## config.mk

```make
export PLATFORM = ihp-sg13g2
export DESIGN_NAME = tl_ul_arbiter_2to1
export DESIGN_NICKNAME = d
export VERILOG_FILES = /design/src/rtl/tl_ul_arbiter_2to1.sv
export SDC_FILE = /design/constraint.sdc
export NUM_CORES = 1
export LEC_CHECK = 0
export ABC_AREA = 1
export BUFFER_PORTS_ARGS = -buffer_cell sg13g2_buf_4
export CAP_MARGIN = 5
export CORE_AREA = 18 18 129 132
export CTS_BUF_LIST = sg13g2_buf_4 sg13g2_buf_8 sg13g2_buf_16
export CTS_CLUSTER_SIZE = 8
export DETAILED_ROUTE_END_ITERATION = 12
export DIE_AREA = 0 0 147 150
export PLACE_DENSITY = 0.95
export SYNTH_ARGS = -nofsm -noshare
export SYNTH_HDL_FRONTEND = slang
export SYNTH_SLANG_ARGS = --single-unit
```

## constraint.sdc

```tcl
create_clock -name clk -period 1.86 [get_ports clk]
set_clock_uncertainty 0.1 [all_clocks]
set_input_delay 0.372 -clock clk [delete_from_list [all_inputs] [get_ports clk]]
set_output_delay 0.372 -clock clk [all_outputs]
set_load 0.01 [all_outputs]
```

## src/rtl/tl_ul_arbiter_2to1.sv

```systemverilog
// Two-master to one-slave TileLink UL arbiter: round-robin A grant with stall lock, source-MSB tagging, per-master in-flight limit.
// Zero-cycle combinational A and D paths, no buffering; a stalled grant holds until accepted, and a full master is masked until a response frees a slot.
`ifndef TL_ADDR_BITS
  `define TL_ADDR_BITS 32
`endif
`ifndef TL_SIZE_BITS
  `define TL_SIZE_BITS 3
`endif
`ifndef TL_SOURCE_BITS
  `define TL_SOURCE_BITS 8
`endif
`ifndef TL_SINK_BITS
  `define TL_SINK_BITS 1
`endif
`ifndef TL_DATA_BYTES
  `define TL_DATA_BYTES 4
`endif

module tl_ul_arbiter_2to1 #(
  parameter int MAX_OUTSTANDING = 4,
  parameter int CNT_W           = 3
) (
  input  logic                            clk,
  input  logic                            rst_n,
  input  logic [2:0]                      m0_a_opcode,
  input  logic [2:0]                      m0_a_param,
  input  logic [`TL_SIZE_BITS-1:0]        m0_a_size,
  input  logic [`TL_SOURCE_BITS-1:0]      m0_a_source,
  input  logic [`TL_ADDR_BITS-1:0]        m0_a_address,
  input  logic [`TL_DATA_BYTES-1:0]       m0_a_mask,
  input  logic [`TL_DATA_BYTES*8-1:0]     m0_a_data,
  input  logic                            m0_a_valid,
  output logic                            m0_a_ready,
  output logic [3:0]                      m0_d_opcode,
  output logic [1:0]                      m0_d_param,
  output logic [`TL_SIZE_BITS-1:0]        m0_d_size,
  output logic [`TL_SOURCE_BITS-1:0]      m0_d_source,
  output logic [`TL_SINK_BITS-1:0]        m0_d_sink,
  output logic                            m0_d_denied,
  output logic [`TL_DATA_BYTES*8-1:0]     m0_d_data,
  output logic                            m0_d_valid,
  input  logic                            m0_d_ready,
  input  logic [2:0]                      m1_a_opcode,
  input  logic [2:0]                      m1_a_param,
  input  logic [`TL_SIZE_BITS-1:0]        m1_a_size,
  input  logic [`TL_SOURCE_BITS-1:0]      m1_a_source,
  input  logic [`TL_ADDR_BITS-1:0]        m1_a_address,
  input  logic [`TL_DATA_BYTES-1:0]       m1_a_mask,
  input  logic [`TL_DATA_BYTES*8-1:0]     m1_a_data,
  input  logic                            m1_a_valid,
  output logic                            m1_a_ready,
  output logic [3:0]                      m1_d_opcode,
  output logic [1:0]                      m1_d_param,
  output logic [`TL_SIZE_BITS-1:0]        m1_d_size,
  output logic [`TL_SOURCE_BITS-1:0]      m1_d_source,
  output logic [`TL_SINK_BITS-1:0]        m1_d_sink,
  output logic                            m1_d_denied,
  output logic [`TL_DATA_BYTES*8-1:0]     m1_d_data,
  output logic                            m1_d_valid,
  input  logic                            m1_d_ready,
  output logic [2:0]                      s0_a_opcode,
  output logic [2:0]                      s0_a_param,
  output logic [`TL_SIZE_BITS-1:0]        s0_a_size,
  output logic [`TL_SOURCE_BITS-1:0]      s0_a_source,
  output logic [`TL_ADDR_BITS-1:0]        s0_a_address,
  output logic [`TL_DATA_BYTES-1:0]       s0_a_mask,
  output logic [`TL_DATA_BYTES*8-1:0]     s0_a_data,
  output logic                            s0_a_valid,
  input  logic                            s0_a_ready,
  input  logic [3:0]                      s0_d_opcode,
  input  logic [1:0]                      s0_d_param,
  input  logic [`TL_SIZE_BITS-1:0]        s0_d_size,
  input  logic [`TL_SOURCE_BITS-1:0]      s0_d_source,
  input  logic [`TL_SINK_BITS-1:0]        s0_d_sink,
  input  logic                            s0_d_denied,
  input  logic [`TL_DATA_BYTES*8-1:0]     s0_d_data,
  input  logic                            s0_d_valid,
  output logic                            s0_d_ready,
  output logic [CNT_W-1:0]                outstanding0,
  output logic [CNT_W-1:0]                outstanding1,
  output logic                            err
);

  localparam int SRC_W = `TL_SOURCE_BITS;
  localparam logic [CNT_W-1:0] MAX_C = CNT_W'(MAX_OUTSTANDING);

  typedef struct packed {
    logic [2:0]                  opcode;
    logic [2:0]                  param;
    logic [`TL_SIZE_BITS-1:0]    size;
    logic [SRC_W-1:0]            source;
    logic [`TL_ADDR_BITS-1:0]    address;
    logic [`TL_DATA_BYTES-1:0]   mask;
    logic [`TL_DATA_BYTES*8-1:0] data;
  } a_req_t;

  logic [CNT_W-1:0] cnt [2];
  logic             rr_ptr, lock, lock_id;
  logic             elig0, elig1, grant, grant_valid, a_hs, d_dst, d_hs;
  logic [1:0]       inc, dec;
  a_req_t           a_sel;

  assign elig0 = m0_a_valid && (cnt[0] < MAX_C);
  assign elig1 = m1_a_valid && (cnt[1] < MAX_C);

  always_comb begin
    grant = 1'b0;
    if (lock)                grant = lock_id;
    else if (elig0 && elig1) grant = rr_ptr;
    else if (elig1)          grant = 1'b1;
  end

  assign grant_valid = grant ? m1_a_valid : m0_a_valid;
  assign s0_a_valid  = grant ? elig1 : elig0;
  assign a_hs        = s0_a_valid && s0_a_ready;
  assign m0_a_ready  = s0_a_ready && elig0 && !grant;
  assign m1_a_ready  = s0_a_ready && elig1 && grant;

  assign a_sel = grant
    ? a_req_t'{m1_a_opcode, m1_a_param, m1_a_size, m1_a_source, m1_a_address, m1_a_mask, m1_a_data}
    : a_req_t'{m0_a_opcode, m0_a_param, m0_a_size, m0_a_source, m0_a_address, m0_a_mask, m0_a_data};

  assign s0_a_opcode  = a_sel.opcode;
  assign s0_a_param   = a_sel.param;
  assign s0_a_size    = a_sel.size;
  assign s0_a_source  = {grant, a_sel.source[SRC_W-2:0]};
  assign s0_a_address = a_sel.address;
  assign s0_a_mask    = a_sel.mask;
  assign s0_a_data    = a_sel.data;

  // Response owner is the tag bit inserted on the A channel.
  assign d_dst      = s0_d_source[SRC_W-1];
  assign m0_d_valid = s0_d_valid && !d_dst;
  assign m1_d_valid = s0_d_valid && d_dst;
  assign s0_d_ready = d_dst ? m1_d_ready : m0_d_ready;
  assign d_hs       = s0_d_valid && s0_d_ready;

  assign m0_d_opcode = s0_d_opcode;
  assign m1_d_opcode = s0_d_opcode;
  assign m0_d_param  = s0_d_param;
  assign m1_d_param  = s0_d_param;
  assign m0_d_size   = s0_d_size;
  assign m1_d_size   = s0_d_size;
  assign m0_d_source = {1'b0, s0_d_source[SRC_W-2:0]};
  assign m1_d_source = {1'b0, s0_d_source[SRC_W-2:0]};
  assign m0_d_sink   = s0_d_sink;
  assign m1_d_sink   = s0_d_sink;
  assign m0_d_denied = s0_d_denied;
  assign m1_d_denied = s0_d_denied;
  assign m0_d_data   = s0_d_data;
  assign m1_d_data   = s0_d_data;

  assign inc = {a_hs && grant, a_hs && !grant};
  assign dec = {d_hs && d_dst, d_hs && !d_dst};

  assign outstanding0 = cnt[0];
  assign outstanding1 = cnt[1];

  always_ff @(posedge clk or negedge rst_n) begin
    if (!rst_n) begin
      cnt[0]  <= '0;
      cnt[1]  <= '0;
      rr_ptr  <= 1'b0;
      lock    <= 1'b0;
      lock_id <= 1'b0;
      err     <= 1'b0;
    end else begin
      for (int i = 0; i < 2; i++) begin
        if (inc[i] && !dec[i]) begin
          cnt[i] <= cnt[i] + 1'b1;
        end else if (dec[i] && !inc[i]) begin
          if (cnt[i] == '0) err <= 1'b1;
          else              cnt[i] <= cnt[i] - 1'b1;
        end
      end
      if (a_hs) begin
        rr_ptr <= ~grant;
        lock   <= 1'b0;
        if (a_sel.source[SRC_W-1]) err <= 1'b1;
      end else if (lock && !grant_valid) begin
        // Withdrawing a stalled request is a protocol violation.
        lock <= 1'b0;
        err  <= 1'b1;
      end else if (s0_a_valid) begin
        lock    <= 1'b1;
        lock_id <= grant;
      end
    end
  end

endmodule

```

==> impl_metrics.json, run 1 <==
{
  "p_sw_mw": 1.07,
  "synth_ff_type": "dfrbpq_1",
  "grt_first_pass_wirelength_um": 25700,
  "critPathKind": "primary input to output pin",
  "yosys.cell_types.count": 22,
  "fin_ws_ns": 0.0656,
  "n_antenna_cell": 0,
  "path_max_fanout": 8,
  "track_usage": 0.112,
  "numPortBuffers": 276,
  "power_density_nw_per_um2": 435,
  "die_height_um": 150,
  "final_cells": 484,
  "startpoint_type": "primary input",
  "synthToLayoutAreaGrowth_pct": 94.7,
  "ys_seq_elements": 10,
  "ir_worst_vdd_mv": 5.39,
  "hold_class": "flop to flop",
  "timing.final.crit_share": 0.965,
  "drtAntennaViolNets": 0,
  "cts_buffer_depth": 2,
  "dr.pass1.iters": 4,
  "power.share.clock": 0.033,
  "die-area_um2": 22100,
  "yosys_warnings": 1,
  "rows": 29,
  "whs_ns": 0.227,
  "coreArea_um2": 12100,
  "final_layout_size_suffix_gt1_frac": 0.628,
  "tritoncts": "built",
  "syn_area_per_cell_um2": 12.3,
  "fillers": 634,
  "max_freq_mhz": 557,
  "swShare": 0.347,
  "worstMarginPinSlew_ns": 0.157,
  "intPower_mw": 2.01,
  "placed_cells": 479,
  "vias": 2516,
  "cts_hold_buf": 0,
  "cp.required_ns": 1.39,
  "grt_max_degree": 9,
  "clockRootBuffer": "buf_4",
  "dp_slack_ns": 0.0111,
  "worstPathArrival_ns": 1.32,
  "start_util": 0.300,
  "routed_wl_um": 19000,
  "endpoint_kind": "output pin",
  "vias_per_cell": 5.20,
  "drc_errors": 0,
  "grt_pass1_vias": 2801,
  "status": "complete, no violations",
  "drv_cap": 0,
  "hold_violations": 0,
  "overflow": 0,
  "drtIter0Drc": 163,
  "maxSlewHeadroom": 0.938,
  "p_leak_nw": 403,
  "numClockSinks": 10,
  "drv_slew": 0,
  "place_congestion": 0.663,
  "seq_area_frac_synth": 0.135,
  "sequentialPowerShare": 0.155,
  "synthCells": 296,
  "combPwrFrac": 0.812,
  "drv_fanout": 0,
  "wl_per_cell_um": 39.3,
  "path_clk_slew_ns": 0.04,
  "htreeDepth": 1,
  "dp_hpwl_um": 17900,
  "fp.dieW_um": 147,
  "tapCellCount": 0,
  "synth_area_um2": 3630,
  "setup_violations": 0,
  "pin_count": 429,
  "cts_buffers": 3,
  "clk_latency_ns": 0.16,
  "period_needed_ns": 1.79,
  "layout.nets": 715,
  "antenna_found_initial": 0
}
## layout by cell type (no fill, tap or decap)
master      n
nor3_1      3
nor2_1      6
nor2b_1     2
tielo       2
nand2_2     2
nand3_1     8
nor3_2      2
dfrbpq_1   10
inv_2       2
nor2b_2     1
nand2_1    25
buf_8       3
buf_2       6
buf_1       7
a21oi_1     6
buf_4     283
o21ai_1     3
inv_1      15
nand3b_1    3
xnor2_1     2
nor2_2      5
nand4_1     3
mux2_1     85
## final cells by class
type / instances / area, um2 / share of cell area
Multi-Input combinational cell: 156 / 2190 / 0.309
Sequential cell: 10 / 490 / 0.0693
Clock buffer: 3 / 43.5 / 0.00616
Inverter: 17 / 96.2 / 0.0136
Timing Repair Buffer: 296 / 4240 / 0.600
Tie cell: 2 / 14.5 / 0.00205
## synth_stat cells (2+ instances only)
cell / n / share of area
buf_1: 106 / 0.21
mux2_1: 85 / 0.42
nand2_1: 25 / 0.050
inv_1: 15 / 0.022
dfrbpq_1: 10 / 0.13
nand3_1: 8 / 0.020
a21oi_1: 6 / 0.015
nor2_1: 6 / 0.012
buf_4: 5 / 0.020
nor2_2: 5 / 0.015
nand3b_1: 3 / 0.010
nand4_1: 3 / 0.0090
nor3_1: 3 / 0.0075
o21ai_1: 3 / 0.0075
inv_2: 2 / 0.0040
nand2_2: 2 / 0.0060
nor2b_1: 2 / 0.0050
nor3_2: 2 / 0.0090
xnor2_1: 2 / 0.0080
## power groups by stage
stage	combinational (mW)	sequential, mW	clock [mW]
floorplan	1.27	0.474	0
global placement	2.41	0.477	0
detailed placement	2.49	0.478	0
CTS	2.49	0.478	0.103
global route	2.64	0.491	0.109
finish	2.50	0.478	0.101
## worst max-delay path, cell delays in order
cell and delay (ns):
buf_4 0.07, inv_2 0.03, nor2_2 0.08, nand2_1 0.08
nand2_2 0.05, nand2_2 0.11, buf_2 0.15, buf_4 0.13
mux2_1 0.16, buf_4 0.10
## state kept, by name, indices dropped and copies added (netlist names)
name          flops
rr_ptr            1
outstanding1      3
lock_id           1
err               1
lock              1
outstanding0      3
## what timing repair did
action                                 CTS  global route
gates resized for setup                  0             2
endpoints found under the hold margin    0             0
setup endpoints to repair                0            54
setup buffers                            0             2
## per-stage QoR
stage               utilization  power, mW  setup TNS (ns)  cell area, um2
floorplan                     -       1.75               0            3640
global placement          0.579       2.89               0            7010
detailed placement        0.579       2.96               0            7010
CTS                       0.583       3.07               0            7050
global route              0.584       3.24         -0.0172            7070
finish                    0.584       3.08               0            7070
## per-layer routing
layer	vias up	GRT usage	routed length, um
Metal2	1162	0.276	9890
Metal4	10	0.0112	609
Metal3	83	0.170	8270
Metal1	1261	-	-
Metal5	-	0.00599	265
## cells by family (layout without fill, tap and decap cells)
family          count (synthesis)  in the layout  share of synthesized area
buf+inv                       129            316                      0.261
mux                            85             85                      0.425
simple gates                   60             60                      0.147
flops                          10             10                      0.135
other cells                     1              2                    0.00200
xor+xnor                        2              2                    0.00799
compound gates                  9              9                     0.0225
## final timing paths
path,from,end,slack [ns],depth (start not counted)
hold reg to reg,lock_id,lock_id,0.23,2
hold / removal,lock_id,lock_id,0.23,2
max in group asynchronous,rst_n,lock_id,1.15,2
setup / recovery,m0_a_valid,s0_a_data[31],0.07,10
min in group asynchronous,rst_n,rr_ptr,0.31,1
setup reg to reg,outstanding0[2],outstanding1[2],0.48,11
Power figures use the tool's default switching activity.
==> inputs of run 2 (changes only) <==
Settings changed: MAX_ROUTING_LAYER from default to Metal4.
==> run 2 against run 1 <==
  * The run now fails in detailed routing (5_2_route)
  * Global-route usage rose by 4.4 points
  * Synthesized area did not move
  * Synthesized cell count did not move
==> impl_metrics.json, run 2 <==
{
  "status": "aborted with a tool error",
  "lastStage": "detailed routing (5_2_route)",
  "firstError": "[ERROR DRT-0255] Maze Route cannot find path of net s0_d_data[18] in worker of routeBox ( 100800 0 ) ( 147000 50400 ).",
  "cts_buffer_depth": 2,
  "synth_area_um2": 3630,
  "synth.most_common_cell": "buf_1",
  "dp_hpwl_um": 17900,
  "syn_area_per_cell_um2": 12.3,
  "synth_ff_type": "dfrbpq_1",
  "clockRootBuffer": "buf_4",
  "start_util": 0.300,
  "numClockSinks": 10,
  "dp_slack_ns": 0.0111,
  "grt_first_pass_wirelength_um": 26100,
  "cts_buffers": 3,
  "grt_max_degree": 9,
  "grt_repair_worst_endpoint": "s0_a_address[19]",
  "track_usage": 0.157,
  "yosys.cell_types.count": 22,
  "synth_top_area_cell": "mux2_1",
  "fp.dieW_um": 147,
  "rows": 29,
  "yosys_warnings": 1,
  "pin_count": 429,
  "netlist_top_cells_area": "mux2_1, buf_1, dfrbpq_1",
  "yosys-top-cells-count": "buf_1, mux2_1, nand2_1",
  "cts_hold_buf": 0,
  "synthCells": 296,
  "die_height_um": 150,
  "place_congestion": 0.845,
  "grt_pass1_vias": 2810,
  "synth_top_cell_area_share": 0.425,
  "ys_seq_elements": 10,
  "worst-ep-kind": "primary output",
  "seq_area_frac_synth": 0.135,
  "antenna_found_initial": 0,
  "numPortBuffers": 276,
  "overflow": 0,
  "htreeDepth": 1
}
==> run 2: stage by stage <==
stage               instance area (um2)  instances   util   TNS, ns
global route                       7070        483  0.584  -0.00203
CTS                                7050        482  0.583         0
detailed placement                 7010        479  0.579         0
global placement                   7010        479  0.579         0
floorplan                          3640        297      -         0
==> run 2: cell families after synthesis <==
family | Yosys count | share of synthesized area
buffers and inverters | 129 | 0.261
muxes | 85 | 0.425
and+or+nand+nor | 60 | 0.147
DFF | 10 | 0.135
AOI/OAI and AO/OA | 9 | 0.0225
xor gates and xnor gates | 2 | 0.00799
other | 1 | 0.00200
==> run 2: repair_timing <==
action | 4_1_cts | 5_1_grt
setup buffers | 0 | 1
gates resized for setup | 0 | 2
setup endpoints to repair | 0 | 54
==> run 2: routing by layer <==
| metal | GRT usage |
|---|---|
| Metal4 | 0.00753 |
| Metal2 | 0.280 |
| Metal3 | 0.176 |
| Metal5 | - |
==> inputs of run 3 (changes only) <==
Settings changed: CORE_AREA 18 18 129 132 to default, CORE_UTILIZATION from default to 25, CTS_BUF_LIST sg13g2_buf_4 sg13g2_buf_8 sg13g2_buf_16 to default, CTS_CLUSTER_SIZE 8 to default, DIE_AREA 0 0 147 150 to default, MAX_ROUTING_LAYER Metal4 to default, PLACE_DENSITY 0.95 to default, PLACE_DENSITY_LB_ADDON from default to 0.15.
==> run 3 against run 2 <==
  * The run now ends clean
  * Global-route usage fell by 5.8 points
==> impl_metrics.json, run 3 (same netlist as run 1, synthesis figures left out) <==
{
  "final_layout_size_suffix_gt1_frac": 0.626,
  "start_util": 0.258,
  "max_freq_mhz": 567,
  "startpoint_type": "primary input",
  "most-common-layout-cells": "buf_4, mux2_1, nand2_1",
  "die-area_um2": 24200,
  "fin_tns_setup_ns": 0,
  "vias_per_cell": 5.09,
  "cts_hold_buf": 0,
  "period_needed_ns": 1.76,
  "grt_pass1_vias": 2892,
  "pin_count": 429,
  "power_density_nw_per_um2": 431,
  "coreArea_um2": 14100,
  "path_max_fanout": 8,
  "multiInputGateArea_um2": 2190,
  "drv_cap": 0,
  "crit_family": "buffers and inverters",
  "layout.area.seq_um2": 490,
  "layout.nets": 718,
  "r2r_setup_slack_ns": 0.42,
  "hold_violations": 0,
  "critical-path-slowest-cell": "mux2_1",
  "clockRootBuffer": "buf_4",
  "maxSlewHeadroom": 0.921,
  "clk_latency_ns": 0.17,
  "critPathLaunch": "m0_a_valid",
  "placed_cell_area_um2": 7010,
  "dp_slack_ns": 0.0480,
  "numClockSinks": 10,
  "tapCellCount": 0,
  "setup_violations": 0,
  "routed_wl_um": 18500,
  "cts_buffer_depth": 2,
  "worstPathArrival_ns": 1.29,
  "endpoint_kind": "output pin",
  "fp.dieW_um": 156,
  "rows": 31,
  "htreeDepth": 1,
  "crit_chain": "buf_4, inv_2, nor2_2, nand2_1, nand2_2, nand2_2, buf_8, buf_2, mux2_1, buf_4",
  "p_leak_nw": 514,
  "drv_slew": 0,
  "drtIter0Drc": 77,
  "drv_fanout": 0,
  "grt_first_pass_wirelength_um": 25500,
  "timing.final.crit_share": 0.948,
  "n_antenna_cell": 0,
  "utilization": 0.503,
  "overflow": 0,
  "cts_buffers": 3,
  "critPathKind": "primary input to output pin",
  "total_power_mw": 3.05,
  "fin_ws_ns": 0.0969,
  "fillers": 821,
  "synthToLayoutAreaGrowth_pct": 94.9,
  "crit_buf_inv": 5,
  "die_height_um": 156,
  "rsz0062_at_grt": "no",
  "vias": 2481,
  "final_area_um2": 7080,
  "r2r_start": "outstanding1[2]",
  "cp.required_ns": 1.39,
  "dr.pass1.iters": 4,
  "drc_errors": 0,
  "antenna_found_initial": 0,
  "worstMarginPinSlew_ns": 0.197,
  "grt_max_degree": 9,
  "wl_per_cell_um": 37.9,
  "place_congestion": 0.690,
  "ir_worst_vdd_mv": 9.13,
  "hold_class": "flop to flop",
  "layout_commonest_cell": "buf_4",
  "path_clk_slew_ns": 0.04,
  "drtAntennaViolNets": 0,
  "numPortBuffers": 276,
  "tritoncts": "built",
  "cp_slowest_stage_delay_ns": 0.17,
  "status": "complete, no violations",
  "hold_path_startpoint": "lock_id",
  "track_usage": 0.0988,
  "dp_hpwl_um": 17300
}
-- run 3: stage by stage --
stage / hold WS (ns) / instances
after floorplan: 0.179 / 297
after global placement: 0.207 / 483
after detailed placement: 0.207 / 483
after CTS: 0.218 / 486
after global routing: 0.235 / 487
final: 0.217 / 487
-- run 3: tightest hold or removal path, delay by kind of cell, from the launching register on --
| family | cells | cell delay [ns] |
|---|---|---|
| flip-flops | 1 | 0.20 |
| AO/OA/AOI/OAI | 1 | 0.05 |
| AND/OR/NAND/NOR | 1 | 0.04 |
-- run 3: path summary, 6_finish.rpt --
path | to | cells after the start
min reg2reg | lock_id | 2
max in group asynchronous | outstanding1[2] | 2
min | lock_id | 2
min in group asynchronous | err | 1
max | s0_a_data[5] | 10
max reg2reg | lock_id | 11
-- run 3: area by class of cell --
class / instances / area share
inverter: 17 / 0.0136
multi-input combinational: 156 / 0.309
timing repair buffer: 299 / 0.600
tie: 2 / 0.00205
clock buffer: 3 / 0.00615
sequential: 10 / 0.0692
-- run 3: timing repair --
action,in CTS,in global routing
gates resized for setup,0,6
setup buffers,0,1
setup endpoints to repair,0,35
-- run 3: power breakdown --
group | internal, mW | total [mW] | switching, mW
Combinational | 1.52 | 2.47 | 0.952
Clock | 0.0591 | 0.105 | 0.0457
Sequential | 0.418 | 0.475 | 0.0570
Total | 2.00 | 3.05 | 1.05
-- run 3: metal layers --
layer	vias up	GRT usage	wire length (um)
Metal5	-	0	15
Metal2	1151	0.219	8860
Metal4	8	0.00984	380
Metal1	1265	-	-
Metal3	57	0.172	9220
==> inputs of run 4 (changes only) <==
Settings changed: PLACE_DENSITY from default to 0.78, PLACE_DENSITY_LB_ADDON 0.15 to default.
==> run 4 against run 3 <==
  * Global-route usage increased by 0.84 points
  * Power barely moved
  * Critical path type unchanged
  * Final area is 0.36% lower
  * First-iteration DRC count is 52% higher
  * Wire length up 8.3%
  * Clock-buffer cell count unchanged
  * Setup slack worse by 0.041 ns
  * Clock power increased by 9.5%
  * Critical path depth rose by 1
  * Cell count decreased by 0.62%
  * Sequential cell count did not move
  * Register-to-register slack better by 0.13 ns
==> impl_metrics.json, run 4 (same netlist as run 1, synthesis figures left out) <==
{
  "status": "complete, no violations",
  "final_area_um2": 7050,
  "drv_fanout": 0,
  "fp.dieW_um": 156,
  "metal2_length_um": 8990,
  "hold_class": "flop to flop",
  "grt_max_degree": 9,
  "utilization": 0.502,
  "postCtsSetupRepairBufs": 0,
  "drtIter0Drc": 117,
  "p_leak_nw": 527,
  "dp_slack_ns": 0.0615,
  "fin_ws_ns": 0.0556,
  "dr.pass1.iters": 4,
  "cp.required_ns": 1.39,
  "clk_latency_ns": 0.17,
  "power_density_nw_per_um2": 433,
  "placed_cell_area_um2": 7010,
  "total_power_mw": 3.05,
  "cp-endpoint": "s0_a_address[9]",
  "tritoncts": "built",
  "r2r_setup_slack_ns": 0.55,
  "timing.final.crit_share": 0.970,
  "rsz0062_at_grt": "no",
  "track_usage": 0.107,
  "wl_metal3_um": 9930,
  "maxSlewHeadroom": 0.918,
  "clockRootBuffer": "buf_4",
  "antenna_found_initial": 0,
  "vias_per_cell": 5.21,
  "place_congestion": 0.660,
  "path_max_fanout": 8,
  "drv_cap": 0,
  "grt_pass1_vias": 2936,
  "r2r_start": "outstanding0[2]",
  "layout.nets": 715,
  "vias": 2524,
  "fillers": 776,
  "max_freq_mhz": 554,
  "critPathLaunch": "m0_a_valid",
  "cts_buffers": 3,
  "final_layout_size_suffix_gt1_frac": 0.626,
  "endpoint_kind": "output pin",
  "most-common-layout-cells": "buf_4, mux2_1, nand2_1",
  "drv_slew": 0,
  "whs_ns": 0.232,
  "coreArea_um2": 14100,
  "drc_errors": 0,
  "n_antenna_cell": 0,
  "final_cells": 484,
  "min_path_cells": 2,
  "worstMarginPinSlew_ns": 0.205,
  "period_needed_ns": 1.80,
  "setup_violations": 0,
  "pin_count": 429,
  "hold_violations": 0,
  "cts_buffer_depth": 2,
  "die-area_um2": 24200,
  "cts_hold_buf": 0,
  "critPathKind": "primary input to output pin",
  "die_height_um": 156,
  "route.metal4.wl_um": 565,
  "placed_cells": 481,
  "routed_wl_um": 20000,
  "r2r_end": "outstanding1[2]",
  "layout_commonest_cell": "buf_4",
  "overflow": 0,
  "start_util": 0.258,
  "synthToLayoutAreaGrowth_pct": 94.2,
  "worstPathArrival_ns": 1.33,
  "ir_worst_vdd_mv": 4.04,
  "rows": 31,
  "cts_resized": 0,
  "numClockSinks": 10,
  "fin_tns_setup_ns": 0,
  "tapCellCount": 0,
  "drtAntennaViolNets": 0,
  "numPortBuffers": 276,
  "dp_hpwl_um": 18800,
  "rr_worst_depth": 11,
  "startpoint_type": "primary input",
  "path_clk_slew_ns": 0.04,
  "htreeDepth": 1,
  "wl_per_cell_um": 41.3,
  "grt_first_pass_wirelength_um": 27000
}
==> run 4: cell count changes in the layout (fill, tap and decap cells not counted), sizes merged <==
| cell | change |
|---|---|
| buf | -3 |
==> run 4: worst min-delay path by stage <==
stage	to	startpoint	slack (ns)
finish	lock_id	lock_id	0.23
global route	lock_id	lock_id	0.25
CTS	lock_id	lock_id	0.23
detailed placement	lock_id	lock_id	0.22
global placement	lock_id	lock_id	0.20
floorplan	lock_id	lock_id	0.18
==> run 4: worst max-delay path: stages <==
cell,delay (ns)
buf_4,0.07
inv_2,0.03
nor2_2,0.08
nand2_1,0.08
nand2_2,0.06
nand2_2,0.07
buf_8,0.10
buf_1,0.08
buf_2,0.14
mux2_1,0.16
buf_4,0.09
==> run 4: layout make-up <==
cell class,instances,area [um2],area share
clock buffers,3,43.5,0.00617
inverters,17,96.2,0.0136
multi-input cells,156,2190,0.310
flip-flops and latches,10,492,0.0697
tie cells,2,14.5,0.00206
repair buffers,296,4220,0.598
==> run 4: report_power, final <==
part,internal (mW),total (mW),switching (mW)
Clock,0.0594,0.115,0.0553
Combinational,1.51,2.46,0.955
Sequential,0.419,0.477,0.0576
==> run 4: metal layers <==
metal / share of wire / vias up / GRT usage
Metal5: 0.026 / - / 0.0103
Metal4: 0.028 / 20 / 0.0104
Metal3: 0.50 / 69 / 0.185
Metal2: 0.45 / 1168 / 0.227
Metal1: - / 1267 / -
